$ cat src/rtl/cordic_iter_seq.sv
// CORDIC iteration sequencer: produces the per-iteration shift/ROM address and
// framing flags for circular or hyperbolic CORDIC, with hyperbolic repeats.
module cordic_iter_seq #(
    parameter int WIDTH = 6
) (
    input  logic             clock,
    input  logic             reset,
    input  logic             enable,
    input  logic             start,
    input  logic             abort,
    input  logic             mode,
    input  logic [WIDTH-1:0] niter,
    output logic [WIDTH-1:0] addr,
    output logic             valid,
    output logic             first,
    output logic             last,
    output logic             rpt,
    output logic             busy,
    output logic             done
);

    typedef enum logic [1:0] {
        IDLE = 2'd0,
        RUN  = 2'd1,
        DONE = 2'd2
    } state_t;

    localparam logic [WIDTH-1:0] ADDR_MAX = {WIDTH{1'b1}};
    localparam logic [WIDTH-1:0] ONE      = {{(WIDTH-1){1'b0}}, 1'b1};
    localparam logic [WIDTH-1:0] ZERO     = {WIDTH{1'b0}};

    state_t           state_r, state_s;
    logic [WIDTH-1:0] addr_r, addr_s;
    logic [WIDTH-1:0] step_r, step_s;
    logic [WIDTH-1:0] niter_r, niter_s;
    logic             mode_r, mode_s;
    logic             rpt_r, rpt_s;
    logic             last_s;
    logic             accept_s;

    // Hyperbolic CORDIC must repeat these indices to converge; values at or
    // above 2^WIDTH can never match because addr cannot hold them.
    function automatic logic is_repeat_addr(input logic [WIDTH-1:0] a);
        logic [31:0] v;
        v = 32'(a);
        return (v == 32'd4) || (v == 32'd13) || (v == 32'd40);
    endfunction

    assign last_s   = (state_r == RUN) && ((step_r + ONE) == niter_r);
    assign accept_s = start && !abort && ((state_r == IDLE) || (state_r == DONE));

    // State register; reset overrides enable.
    always_ff @(posedge clock) begin
        if (reset) begin
            state_r <= IDLE;
            addr_r  <= ZERO;
            step_r  <= ZERO;
            niter_r <= ZERO;
            mode_r  <= 1'b0;
            rpt_r   <= 1'b0;
        end else begin
            state_r <= state_s;
            addr_r  <= addr_s;
            step_r  <= step_s;
            niter_r <= niter_s;
            mode_r  <= mode_s;
            rpt_r   <= rpt_s;
        end
    end

    // Next-state logic: abort beats start, and start is only honoured in IDLE/DONE.
    always_comb begin
        state_s = state_r;
        addr_s  = addr_r;
        step_s  = step_r;
        niter_s = niter_r;
        mode_s  = mode_r;
        rpt_s   = rpt_r;
        if (!enable) begin
            state_s = state_r;
        end else if (accept_s) begin
            niter_s = niter;
            mode_s  = mode;
            step_s  = ZERO;
            rpt_s   = 1'b0;
            if (niter != ZERO) begin
                state_s = RUN;
                addr_s  = mode ? ONE : ZERO;
            end else begin
                state_s = DONE;
                addr_s  = ZERO;
            end
        end else if (abort || (state_r == IDLE) || (state_r == DONE)) begin
            state_s = IDLE;
            addr_s  = ZERO;
            step_s  = ZERO;
            rpt_s   = 1'b0;
        end else if (state_r == RUN) begin
            if (last_s) begin
                state_s = DONE;
            end else begin
                step_s = step_r + ONE;
                if (mode_r && is_repeat_addr(addr_r) && !rpt_r) begin
                    rpt_s = 1'b1;
                end else begin
                    rpt_s  = 1'b0;
                    addr_s = (addr_r == ADDR_MAX) ? addr_r : (addr_r + ONE);
                end
            end
        end else begin
            state_s = IDLE;
            addr_s  = ZERO;
            step_s  = ZERO;
            rpt_s   = 1'b0;
        end
    end

    assign addr  = addr_r;
    assign valid = (state_r == RUN);
    assign first = (state_r == RUN) && (step_r == ZERO);
    assign last  = last_s;
    assign rpt   = (state_r == RUN) && rpt_r;
    assign busy  = (state_r == RUN) || (state_r == DONE);
    assign done  = (state_r == DONE);

endmodule
$ cat config.mk
export PLATFORM = asap7
export DESIGN_NAME = cordic_iter_seq
export DESIGN_NICKNAME = d
export VERILOG_FILES = /design/src/rtl/cordic_iter_seq.sv
export SDC_FILE = /design/constraint.sdc
export NUM_CORES = 1
export LEC_CHECK = 0
export BUFFER_PORTS_ARGS = -buffer_cell BUFx2_ASAP7_75t_R
export CORE_MARGIN = 0.5
export CORE_UTILIZATION = 25
export CORNER = TC
export CTS_CLUSTER_SIZE = 28
export DETAILED_ROUTE_END_ITERATION = 16
export SYNTH_ARGS = -nofsm -noshare
export SYNTH_HDL_FRONTEND = slang
export SYNTH_SLANG_ARGS = --single-unit
$ cat constraint.sdc
# times in ps, capacitances in fF
create_clock -name clock -period 388 [get_ports clock]
set_input_delay 77.6 -clock clock [delete_from_list [all_inputs] [get_ports clock]]
set_output_delay 77.6 -clock clock [all_outputs]
set_load 3 [all_outputs]
* After elaboration in Yosys (flattened, before gate mapping) *
Cells that the tools add are included.

storage, ports and cells
  bits of input ports = 12
  register bits = 22
  output and inout port bits = 12
  word-level logic and storage cells = 63

cells by class
  reduce and logical (&&, ||, !) cells = 22
  mux-type cells = 22
  equal/unequal tests = 11
  $add $sub $neg = 2

operators by type and width
  kind                                                                      count
  6-bit two-way mux                                                         10
  6-bit by 1-bit adder with 6-bit output (second input constant)            2
  6-bit == test (second input constant)                                     2
  2-bit two-way mux                                                         5
  4-bit inequality test (second input constant)                             2
  1-bit logical AND                                                         7
  1-bit two-way mux                                                         7
  6-bit by 3-bit == test with 1-bit output (second input constant)          1
  6-bit by 4-bit == test with 1-bit output (second input constant)          1
  6-bit == test                                                             1
  6-bit zero test                                                           1
  1-bit logical OR                                                          6
  2-bit AND reduction                                                       3
  6-bit nonzero test                                                        1
  4-bit by 1-bit inequality test with 1-bit output (second input constant)  1
  4-bit by 2-bit inequality test with 1-bit output (second input constant)  1
  4-bit AND reduction                                                       1
  2-bit by 1-bit == test with 1-bit output (second input constant)          1
  2-bit == test (second input constant)                                     1
  1-bit zero test                                                           2
  2-bit zero test                                                           1

* Logic depth before layout (Yosys ltp) *
Gate-level depths: netlist of the first run.

  depth after elaboration = 10
  gate-level depth with buffers = 8
  depth with buffers taken out = 6

* Worst setup path after synthesis of the first run *
OpenSTA, ideal clock, no wires.

  path kind = reg2reg
  start point = register step_r[2]
  end point = register step_r[3]
  arrival time = 277.0 ps
  period minus slack after synthesis = 298.6 ps
  required time = 366.4 ps
  path buffers = 2
  path slack = 89.4 ps
  setup time = 21.6 ps
  cell stages (with the launch flop) = 9
  cell sequence = DFFHQNx1 -> BUFx6f -> OR5x1 -> XNOR2x1 -> AND3x2 -> AND2x4 -> BUFx6f -> OR5x1 -> AOI21x1

on the way
  word-level cells in the longest chain between the ends = 5
  elaborated cells between the ends (all ways) = 9
  classes of those cells = add/sub (1); eq/ne (2); mux (4); reduce/logical (2)

RTL lines
  item                                                                                                    line     RTL
  start, declared                                                                                         34       logic [WIDTH-1:0] step_r, step_s;
  start signal, assigned                                                                                  64       step_r <= step_s;
  6-bit by 1-bit adder with 6-bit output (*)                                                              49, 102
  6-bit == test or 6-bit two-way mux (tied branches)                                                      49, 99
  1-bit logical AND or 6-bit two-way mux (tied branches)                                                  49, 98
  4-bit by 2-bit inequality test with 1-bit output (no source line) or 6-bit two-way mux (tied branches)  --
  2-bit AND reduction (no source line) or 6-bit two-way mux (tied branches)                               --

Every way passes the cells marked *; elsewhere a longest branch is shown, timed or not. The select of a mux whose other input is x is not followed.
A chain may end at the register's enable or synchronous reset.

* Worst setup path after layout of the first run *
  start point = register step_r[0]
  end point = output last

on the way
  word-level cells in the longest chain between the ends = 3

RTL lines
  item                                    line  RTL
  6-bit by 1-bit adder with 6-bit output  49    assign last_s = (state_r == RUN) && ((step_r + ONE) == niter_r);
  6-bit == test                           49
  1-bit logical AND                       49
  end, declared                           16    output logic last,

No other way between the ends.

==> results of run 1 <==
==> sequential cells by signal (all words and copies together) (netlist names) <==
| register | flops |
|---|---|
| step_r | 6 |
| rpt_r | 1 |
| niter_r | 6 |
| mode_r | 1 |
| state_r | 2 |
| addr | 6 |
==> power breakdown <==
group / internal (mW) / total (mW) / switching [mW]
combinational: 0.00992 / 0.0226 / 0.0127
clock: 0.00915 / 0.0314 / 0.0223
sequential: 0.0687 / 0.0706 / 0.00194
==> placed cells by master, fill, tap and decap left out, drive strengths merged, types with 2 or more instances in the layout <==
cell     n
AND2     7
AND3    12
AND4     9
AND5     2
AO21     9
AO221    3
AO32     2
AOI21    6
AOI211   2
BUF     26
DFFHQN  22
INV     23
NAND2    9
NOR2    13
OA21     2
OA211   17
OR2      3
OR3      9
OR4      3
OR5      5
XNOR2    9
XOR2     2
==> cell type report <==
class	instances	area (µm²)	share of cell area [%]
Timing Repair Buffer	23	1.68	6.67
Inverter	22	0.962	3.83
Clock buffer	3	0.219	0.871
Multi-Input combinational cell	127	13.7	54.7
Sequential cell	22	6.46	25.7
Tap cell	68	1.98	7.89
Clock inverter	1	0.0729	0.290
==> how the worst max path moves through the flow <==
stage	startpoint	end	slack [ps]	cells past startpoint
floorplan	step_r[2]	step_r[3]	89	8
global placement	step_r[0]	last	68	5
detailed placement	step_r[0]	last	66	5
CTS	step_r[2]	last	3	5
global route	step_r[0]	last	0.1	5
finish	step_r[0]	last	9	5
==> cell usage after synthesis, drive strengths merged (2+ instances only) <==
| library cell | number | area share [%] |
|---|---|---|
| BUF | 10 | 4.2 |
| AND5 | 2 | 1.1 |
| AO221 | 3 | 2.0 |
| OR4 | 3 | 1.4 |
| NOR2 | 13 | 5.2 |
| OR3 | 9 | 3.6 |
| AOI21 | 6 | 3.2 |
| OA211 | 17 | 9.0 |
| XOR2 | 2 | 1.5 |
| AO32 | 2 | 1.1 |
| AOI211 | 2 | 1.6 |
| AND3 | 12 | 4.8 |
| AND4 | 9 | 4.2 |
| OR5 | 5 | 2.6 |
| OA21 | 2 | 0.93 |
| XNOR2 | 9 | 6.7 |
| AND2 | 7 | 3.0 |
| OR2 | 3 | 1.2 |
| NAND2 | 9 | 3.6 |
| INV | 22 | 4.4 |
| DFFHQN | 22 | 29 |
| AO21 | 9 | 3.6 |
==> metrics by stage <==
step | util [%] | std cells | cell area [µm²] | hold slack [ps]
after floorplan | - | 181 | 22.1 | 64.9
after global placement | 28.9 | 262 | 24.8 | 68.9
after detailed placement | 28.9 | 262 | 24.8 | 69.8
after CTS | 29.2 | 266 | 25.1 | 52.7
after global routing | 29.3 | 266 | 25.1 | 51.5
final | 29.3 | 266 | 25.1 | 53.4
==> per-layer routing <==
layer | vias to the layer above | part of all wire (%)
M1 | 681 | -
M2 | 909 | 41
M3 | 83 | 51
M4 | 20 | 5.5
M5 | 0 | 2.3
M6 | 0 | 0
M7 | - | 0
==> timing repair <==
item,4_1_cts,5_1_grt
resized for setup,0,3
setup buffers,0,0
endpoints found under the setup margin,0,1
==> cells by family after synthesis <==
logic type      after synthesis  share of synthesized area (%)
compound gates               44                           23.5
xor+xnor                     11                           8.20
buf+inv                      32                           8.59
flops                        22                           29.1
simple gates                 72                           30.6
==> worst max-delay path, cell delays in order (launching register included) <==
cell and delay (ps):
DFFHQNx2 87, OR5x1 59, XNOR2x1 17, AND3x2 37
AND3x1 27, BUFx2 24
==> impl_summary.txt, run 1 <==
----------------------------------------------------
[Logic synthesis]
  Flip-flop cell with the highest count after synthesis ... DFFHQNx1
  Fraction of registers with async set or reset after synthesis ... 0%
  Count of synthesis-stage warnings from yosys ... 1
  Area of the mapped netlist ... 22.1 µm²
  Gate Count Post-Synth ... 181
  Proportion of synthesized chip area in sequential cells ... 29.1%
  Total of flip-flops plus latches after synthesis ... 22
  Mean Syn Cell Area ... 0.122 µm²
  Count of distinct cell types in the synthesized netlist ... 31
  Net Count, Synth ... 193

[Clock tree]
  Clock net sink count ... 22
  Clock root buffer ... BUFx2
  TritonCTS clock tree ... built
  Hold bufs inserted after CTS ... 0
  Clock transition at path regs ... 43 ps
  Max H-tree Level ... 1
  Number of buffers on the longest clock path ... 2
  Clock network latency to the later pin of the worst-skew pair ... 50 ps
  Cts bufs inserted ... 3

[Final layout]
  Number of fill cells ... 402
  Area Overhead vs Synth ... 13.9%
  Share of final-layout standard cells stronger than drive strength 1 ... 34.8%
  N_diodes ... 0
  Total Nets Final ... 211

[Route]
  Post-detailed-route DRC marker count ... 0
  Vias after detailed routing ... 1693
  Via density ... 6.36
  Drt pass-1 iters ... 3
  M4 wire length ... 24 µm
  Post-detailed-routing wire length ... 440 µm
  M3 routed WL ... 223 µm
  Initial DRC count ... 91
  Mean routed wirelength per cell ... 1.65 µm
  Detailed-routing wirelength on M2 ... 181 µm
  Remaining antenna violation count after routing ... 0

[Timing]
  Measured slew at the worst slew-check pin ... 112 ps
  Total negative slack for setup checks ... 0 ps
  Final Cycle Share ... 97.6%
  Pins over their slew limit ... 0
  Total of endpoints with negative setup slack in the final report ... 0
  Hold violation count in the final report ... 0
  Worst setup skew after layout ... 5.21 ps
  Worst setup margin ... 9.33 ps
  Setup repair after global routing missed its margin ... false
  Post-layout minimum cycle time ... 379 ps
  Worst-case headroom to the max-slew limit ... 65.1%
  Achievable frequency ... 2.64 GHz

[Power and ir drop]
  Worst-case vdd ir drop ... 1.37 mV
  Power density over cell area ... 4960 nW/µm²
  Leakage dissipation ... 22.1 nW
  Power consumption ... 0.125 mW

[Setup path]
  Capture point of the worst reg-to-reg path ... addr[1]
  Data arrival time at the worst-slack endpoint ... 301 ps
  Worst reg-to-reg path cell count ... 6
  CP endpoint kind ... output port
  CP Class ... reg -> out
  Register-to-register path setup slack ... 80 ps
  Type of origin of the critical path ... register
  Worst-path fanout max ... 10
  Required time of the critical path ... 310 ps
  R2R Path Start ... step_r[2]

[Global routing]
  Vias in the first global route ... 1541
  Global route hottest layer ... M2
  Wire length of the first global-routing pass ... 713 µm
  GR Layer Usage M2 ... 12.1%
  GRT overflow ... 0
  Total Routing Usage GR ... 4.99%
  Largest net degree at the start of global routing ... 21
  GR Util M3 ... 10.1%
  M4 routing resource usage after global routing ... 0.926%

[Place]
  Pre-CTS setup slack ... 66.4 ps
  RePlAce Congestion ... 0.502
  Number of I/O port buffers ... 23
  Final HPWL from detailed placement ... 325 µm

[Die]
  Vertical die dimension ... 10.4 µm
  Placeable core region ... 85.8 µm²
  Number of top-level pins ... 24
  Effective utilization at floorplan ... 25.7%
  Placement Rows ... 34
  Die outline area ... 108 µm²
  Width of the die ... 10.4 µm

[Worst hold path]
  Min-Delay Endpoint ... niter_r[5]
  Number of stages on the worst hold path ... 2
  Hold/Removal Path Class ... in -> reg
  Source of the worst hold timing path ... niter[5]

[Status]
  Result of the run ... complete, no violations

[Run]
  Count of max-cap constraint violations ... 0

----------------------------------------------------
Power figures use the tool's default switching activity.
==> run 2, diff against run 1 <==
- ABC_AREA: unset -> 1
==> run 2 against run 1 <==
Effect of this change: highest routed layer unchanged; sequential power rose by 4.4%; register-to-register slack lost 60 ps; synthesized cell count increased by 12%; global-route usage increased by 0.070 points; the flow now finishes with violations (setup timing).
==> impl_summary.txt, run 2 <==
----------------------------------------------------
[Place]
  Number of I/O port buffers ... 23 (unchanged)
  Area after detailed placement ... 27.4 µm² (+11%)
  Post-placement cell count ... 294 (+12%)
  Final HPWL from detailed placement ... 355 µm (+9.4%)
  Pre-CTS setup slack ... 32.6 ps (-33.8 ps)
  RePlAce Congestion ... 0.515 (+2.4%)

[Logic synthesis]
  Total of flip-flops plus latches after synthesis ... 22 (unchanged)
  Biggest area consumer among synthesized cells ... DFFHQNx1
  Flip-flop cell with the highest count after synthesis ... DFFHQNx1
  Area of the mapped netlist ... 24.1 µm² (+9.3%)
  Proportion of synthesized chip area in sequential cells ... 26.6% (-2.5 points)
  Mean Syn Cell Area ... 0.119 µm² (-2.5%)
  Portion of synthesized cell area occupied by the leading cell type ... 26.6% (-2.5 points)
  Count of distinct cell types in the synthesized netlist ... 29 (-6.5%)
  Largest cells by area after synthesis ... DFFHQNx1 (27%), NAND2x1 (11%), NOR2x1 (8.7%)
  Fraction of registers with async set or reset after synthesis ... 0% (unchanged)
  Top cell types by occurrence after synthesis ... NAND2x1 (29), INVx1 (27), NOR2x1 (24), DFFHQNx1 (22), OAI21x1 (17)
  Leading cell type by number of instances after synthesis ... NAND2x1
  Gate Count Post-Synth ... 203 (+12%)
  Net Count, Synth ... 215 (+11%)
  Count of synthesis-stage warnings from yosys ... 1 (unchanged)

[Route]
  Mean routed wirelength per cell ... 1.46 µm (-12%)
  Drt pass-1 iters ... 2 (-1)
  Vias after detailed routing ... 1707 (+0.83%)
  Via density ... 5.58 (-12%)
  Initial DRC count ... 40 (-56%)
  Remaining antenna violation count after routing ... 0 (unchanged)
  M3 routed WL ... 198 µm (-11%)
  Post-detailed-routing wire length ... 447 µm (+1.6%)
  Post-detailed-route DRC marker count ... 0 (unchanged)
  Detailed-routing wirelength on M2 ... 216 µm (+19%)
  M4 wire length ... 26 µm (+8.3%)

[Timing]
  Setup repair after global routing missed its margin ... true
  Total of endpoints with negative setup slack in the final report ... 1 (+1)
  Worst setup margin ... -4.30 ps (-13.6 ps)
  Hold Worst Slack ... 54.3 ps (+0.939 ps)
  Final Cycle Share ... 101% (+3.5 points)
  Achievable frequency ... 2.55 GHz (-3.5%)
  Worst setup skew after layout ... 3.71 ps (-1.50 ps)
  Post-layout minimum cycle time ... 392 ps (+13.6 ps)
  Pins over their slew limit ... 0 (unchanged)
  Total negative slack for setup checks ... -4.30 ps (-4.30 ps)
  Measured slew at the worst slew-check pin ... 124 ps (+12.8 ps)
  Worst-case headroom to the max-slew limit ... 61.1% (-4.0 points)
  Hold violation count in the final report ... 0 (unchanged)

[Power and ir drop]
  Power consumption ... 0.139 mW (+11%)
  Power density over cell area ... 4840 nW/µm² (-2.4%)
  Worst-case vdd ir drop ... 1.17 mV (-15%)
  Leakage dissipation ... 24.3 nW (+9.8%)

[Setup path]
  Type of origin of the critical path ... register
  Required time of the critical path ... 310 ps (about the same)
  Worst reg-to-reg path cell count ... 12 (+6)
  Max stage delay cell, worst path ... DFFHQNx2
  Data arrival time at the worst-slack endpoint ... 315 ps (+14 ps)
  CP endpoint kind ... output port
  CP Class ... reg -> out
  Worst-path fanout max ... 6 (-4)
  R2R Path Start ... step_r[0]
  Register-to-register path setup slack ... 21 ps (-60 ps)
  Largest stage delay on the critical path ... 83 ps (-4 ps)
  Ordered cell list for the critical path ... NOR2x2, NAND2x1, NOR2x1, OAI21x1, NAND2x1, NOR2x1, AND2x4, AND3x1, BUFx3
  Capture point of the worst reg-to-reg path ... addr[1]

[Global routing]
  Wire length of the first global-routing pass ... 742 µm (+4.1%)
  M4 routing resource usage after global routing ... 1.54% (+0.61 points)
  Largest net degree at the start of global routing ... 15 (-29%)
  Total Routing Usage GR ... 5.06% (+0.070 points)
  GR Util M3 ... 9.28% (-0.77 points)
  GR Layer Usage M2 ... 13.0% (+0.94 points)
  GRT overflow ... 0 (unchanged)
  Vias in the first global route ... 1607 (+4.3%)
  Global route hottest layer ... M2

[Final layout]
  Number of fill cells ... 447 (+11%)
  Area Overhead vs Synth ... 18.6%
  Total Nets Final ... 248 (+18%)
  Commonest non-fill, non-tap cell in the layout ... NAND2x1
  Non-filler cells, final ... 306 (+15%)
  N_diodes ... 0 (unchanged)
  Area occupied by registers ... 6.46 µm² (unchanged)
  End-of-flow core utilization ... 30.1% (+0.82 points)
  Most frequent cells in the layout ... NAND2x1 (28), INVx1 (27), BUFx2 (25)
  Share of final-layout standard cells stronger than drive strength 1 ... 33.3% (-1.5 points)
  Footprint of the multi-input gates ... 15.7 µm² (+14%)
  Post-Layout Inst Area ... 28.6 µm² (+14%)

[Worst hold path]
  Source of the worst hold timing path ... reset
  Number of stages on the worst hold path ... 2 (unchanged)
  Hold/Removal Path Class ... in -> reg
  Min-Delay Endpoint ... state_r[0]

[Clock tree]
  Clock network latency to the later pin of the worst-skew pair ... 48 ps (-2 ps)
  Clock net sink count ... 22 (unchanged)
  Clock transition at path regs ... 39 ps (-3 ps)
  TritonCTS clock tree ... built
  Max H-tree Level ... 1 (unchanged)
  Cts bufs inserted ... 3 (unchanged)
  Clock root buffer ... BUFx2
  Number of buffers on the longest clock path ... 2 (unchanged)

[Status]
  Violated checks ... setup timing
  Result of the run ... finished with violations

[Die]
  Placeable core region ... 95.0 µm² (+11%)
  Vertical die dimension ... 10.8 µm (+4.1%)
  Width of the die ... 10.8 µm (+4.1%)
  Die outline area ... 117 µm² (+8.4%)
  Placement Rows ... 36 (+5.9%)
  Number of top-level pins ... 24 (unchanged)
  Effective utilization at floorplan ... 25.4% (-0.34 points)

[Run]
  Count of max-cap constraint violations ... 0 (unchanged)

----------------------------------------------------
-- run 2: final cells by class --
type,count,area share [%]
inverter,32,5.25
clock buffer,3,0.765
tap,72,7.34
timing repair buffer,33,9.17
sequential,22,22.6
multi-input combinational,144,54.9
-- run 2: logic make-up after synthesis --
group                     Yosys count  share of synthesized area (%)
DFF                                22                           26.6
and+or+nand+nor                    95                           41.5
buffers and inverters              37                           8.52
AOI/OAI and AO/OA                  47                           22.1
xor gates and xnor gates            2                           1.33
-- run 2: timing repair --
item	4_1_cts	5_1_grt
setup buffers	7	2
pin swaps	8	8
setup endpoints to repair	1	1
gates resized for setup	5	0
hold buffers	0	0
-- run 2: metal layers --
layer  part of all wire (%)  vias up
M6                        0        0
M1                        -      719
M7                        0        -
M3                       44       55
M5                      1.1        0
M2                       48      924
M4                      5.8        9
-- run 2: worst max-delay path: cells and delay by family (launching register included) --
kind / cells / cell delay, ps
buf+inv: 1 / 21
simple gates: 7 / 145
flops: 1 / 83
compound gates: 1 / 16
-- run 2: report_power, final --
group	switching, mW	total, mW	leakage, nW	internal [mW]
sequential	0.00351	0.0737	5.04	0.0701
clock	0.0211	0.0293	0.205	0.00813
combinational	0.0206	0.0357	19.0	0.0151
total	0.0452	0.139	24.3	0.0934
-- run 2: how the worst max path moves through the flow --
stage	startpoint	depth (start not counted)	slack, ps	end
after detailed placement	step_r[0]	9	33	last
after global routing	step_r[0]	9	-17	last
final	step_r[0]	9	-4	last
after CTS	step_r[0]	9	-4	last
after global placement	step_r[0]	9	36	last
after floorplan	step_r[1]	7	62	last
==> run 3, diff against run 2 <==
- REMOVE_ABC_BUFFERS: unset -> 1
- clock period: 388 -> 455 ps (I/O delays scaled with it)
==> run 3 against run 2 <==
Effect of this change: the flow now finishes without violations; die area did not move; worst setup slack improved by 21 ps; routed wire length fell by 2.2%; via count fell by 1.6%; global-route usage fell by 0.096 points; clock skew rose by 0.18 ps; final area fell by 3.7%; clock power fell by 15%; clock-buffer cell count did not move; total power fell by 16%; utilization fell by 1.1 points; critical path type unchanged; largest power group unchanged.
==> impl_summary.txt, run 3 (same netlist as run 2, synthesis figures left out) <==
----------------------------------------------------
[Status]
  Result of the run ... complete, no violations

[Setup path]
  Capture point of the worst reg-to-reg path ... addr[1]
  Required time of the critical path ... 364 ps (+54 ps)
  Type of origin of the critical path ... register
  Family with the most delay on the worst path ... simple AND/OR/NAND/NOR gates
  R2R Path Start ... step_r[0]
  Bufs and invs on worst path ... 1 (unchanged)
  Register-to-register path setup slack ... 89 ps (+68 ps)
  Start point of the critical path ... step_r[0]
  Max stage delay cell, worst path ... DFFHQNx1
  CP endpoint kind ... output port
  CP Class ... reg -> out
  Data arrival time at the worst-slack endpoint ... 348 ps (+33 ps)
  Worst-path fanout max ... 7 (+1)
  Ordered cell list for the critical path ... NOR2x2, NAND2x1, NOR2x1, OAI21x1, NAND2x1, NOR2x1, AND2x4, AND3x1, BUFx2
  Largest stage delay on the critical path ... 98 ps (+15 ps)
  Worst reg-to-reg path cell count ... 10 (-2)

[Timing]
  Final Cycle Share ... 96.4%
  Total of endpoints with negative setup slack in the final report ... 0 (-1)
  Total negative slack for setup checks ... 0 ps (+4.30 ps)
  Hold violation count in the final report ... 0 (unchanged)
  Post-layout minimum cycle time ... 439 ps
  Measured slew at the worst slew-check pin ... 122 ps (-2.22 ps)
  Worst setup margin ... 16.4 ps (+20.7 ps)
  Pins over their slew limit ... 0 (unchanged)
  Worst setup skew after layout ... 3.89 ps (+0.185 ps)
  Setup repair after global routing missed its margin ... false
  Hold Worst Slack ... 67.6 ps (+13.3 ps)
  Worst-case headroom to the max-slew limit ... 61.8% (+0.69 points)
  Achievable frequency ... 2.28 GHz

[Die]
  Die outline area ... 117 µm² (unchanged)
  Number of top-level pins ... 24 (unchanged)
  Placeable core region ... 95.0 µm² (unchanged)
  Vertical die dimension ... 10.8 µm (unchanged)
  Effective utilization at floorplan ... 25.4% (unchanged)
  Placement Rows ... 36 (unchanged)
  Width of the die ... 10.8 µm (unchanged)

[Route]
  Post-detailed-route DRC marker count ... 0 (unchanged)
  Mean routed wirelength per cell ... 1.48 µm (+1.1%)
  Via density ... 5.68 (+1.7%)
  Remaining antenna violation count after routing ... 0 (unchanged)
  Initial DRC count ... 11 (-73%)
  Post-detailed-routing wire length ... 437 µm (-2.2%)
  Vias after detailed routing ... 1680 (-1.6%)
  Drt pass-1 iters ... 3 (+1)

[Global routing]
  Wire length of the first global-routing pass ... 713 µm (-3.9%)
  Vias in the first global route ... 1563 (-2.7%)
  GRT overflow ... 0 (unchanged)
  Largest net degree at the start of global routing ... 15 (unchanged)
  Total Routing Usage GR ... 4.96% (-0.096 points)

[Worst hold path]
  Min-Delay Endpoint ... step_r[4]
  Source of the worst hold timing path ... reset
  Hold/Removal Path Class ... in -> reg
  Number of stages on the worst hold path ... 2 (unchanged)

[Final layout]
  N_diodes ... 0 (unchanged)
  Total Nets Final ... 238 (-4.0%)
  Share of final-layout standard cells stronger than drive strength 1 ... 28.6% (-4.8 points)
  End-of-flow core utilization ... 29.0% (-1.1 points)
  Commonest non-fill, non-tap cell in the layout ... NAND2x1
  Most frequent cells in the layout ... NAND2x1 (29), INVx1 (27), BUFx2 (26)
  Area Overhead vs Synth ... 14.3%

[Place]
  Pre-CTS setup slack ... 75.6 ps (+43.0 ps)
  RePlAce Congestion ... 0.520 (+1.0%)
  Final HPWL from detailed placement ... 345 µm (-2.8%)
  Number of I/O port buffers ... 23 (unchanged)

[Clock tree]
  Cts bufs inserted ... 3 (unchanged)
  Setup repair bufs after CTS ... 0 (-7)
  Clock root buffer ... BUFx2
  Clock network latency to the later pin of the worst-skew pair ... 49 ps (about the same)
  TritonCTS clock tree ... built
  Hold bufs inserted after CTS ... 0 (unchanged)
  Number of buffers on the longest clock path ... 2 (unchanged)
  Clock transition at path regs ... 38 ps (about the same)
  Max H-tree Level ... 1 (unchanged)
  Clock net sink count ... 22 (unchanged)
  Cells resized by post-CTS repair ... 0 (-5)

[Power and ir drop]
  Power density over cell area ... 4210 nW/µm² (-13%)
  Leakage dissipation ... 22.0 nW (-9.3%)
  Worst-case vdd ir drop ... 1.04 mV (-10%)

[Run]
  Count of max-cap constraint violations ... 0 (unchanged)

----------------------------------------------------
[run 3: how the worst max path moves through the flow]
stage            to  slack, ps  cells after the start
6_report       last         16                      9
4_1_cts        last         15                      9
2_1_floorplan  last         99                      8
3_5_place_dp   last         76                      9
3_3_place_gp   last         78                      9
5_1_grt        last          5                      9
[run 3: layout make-up]
class | count | area, µm²
inverter | 32 | 1.50
timing repair buffer | 23 | 1.68
tap | 72 | 2.10
sequential | 22 | 6.42
clock buffer | 3 | 0.219
fill | 469 | 67.4
multi-input combinational | 144 | 15.6
[run 3: report_power, final]
group	internal, mW	switching, mW	leakage [nW]	total [mW]
registers	0.0598	0.00316	4.88	0.0629
clock network	0.00693	0.0179	0.205	0.0248
logic	0.0112	0.0170	16.9	0.0282
total	0.0779	0.0380	22.0	0.116
[run 3: metrics by stage]
step,cell area (µm²),cells,total power [mW]
after floorplan,23.6,198,0.0868
after global placement,27.3,293,0.0937
after detailed placement,27.3,293,0.0939
after CTS,27.6,296,0.117
after global routing,27.6,296,0.120
final,27.6,296,0.116
[run 3: layer usage]
| layer | routed length, µm | vias up | global-route usage [%] |
|---|---|---|---|
| M7 | 0 | - | 0 |
| M6 | 0 | 0 | 0 |
| M5 | 11 | 0 | 1.66 |
| M4 | 21 | 11 | 1.11 |
| M3 | 189 | 49 | 8.76 |
| M2 | 215 | 921 | 12.7 |
| M1 | - | 699 | - |
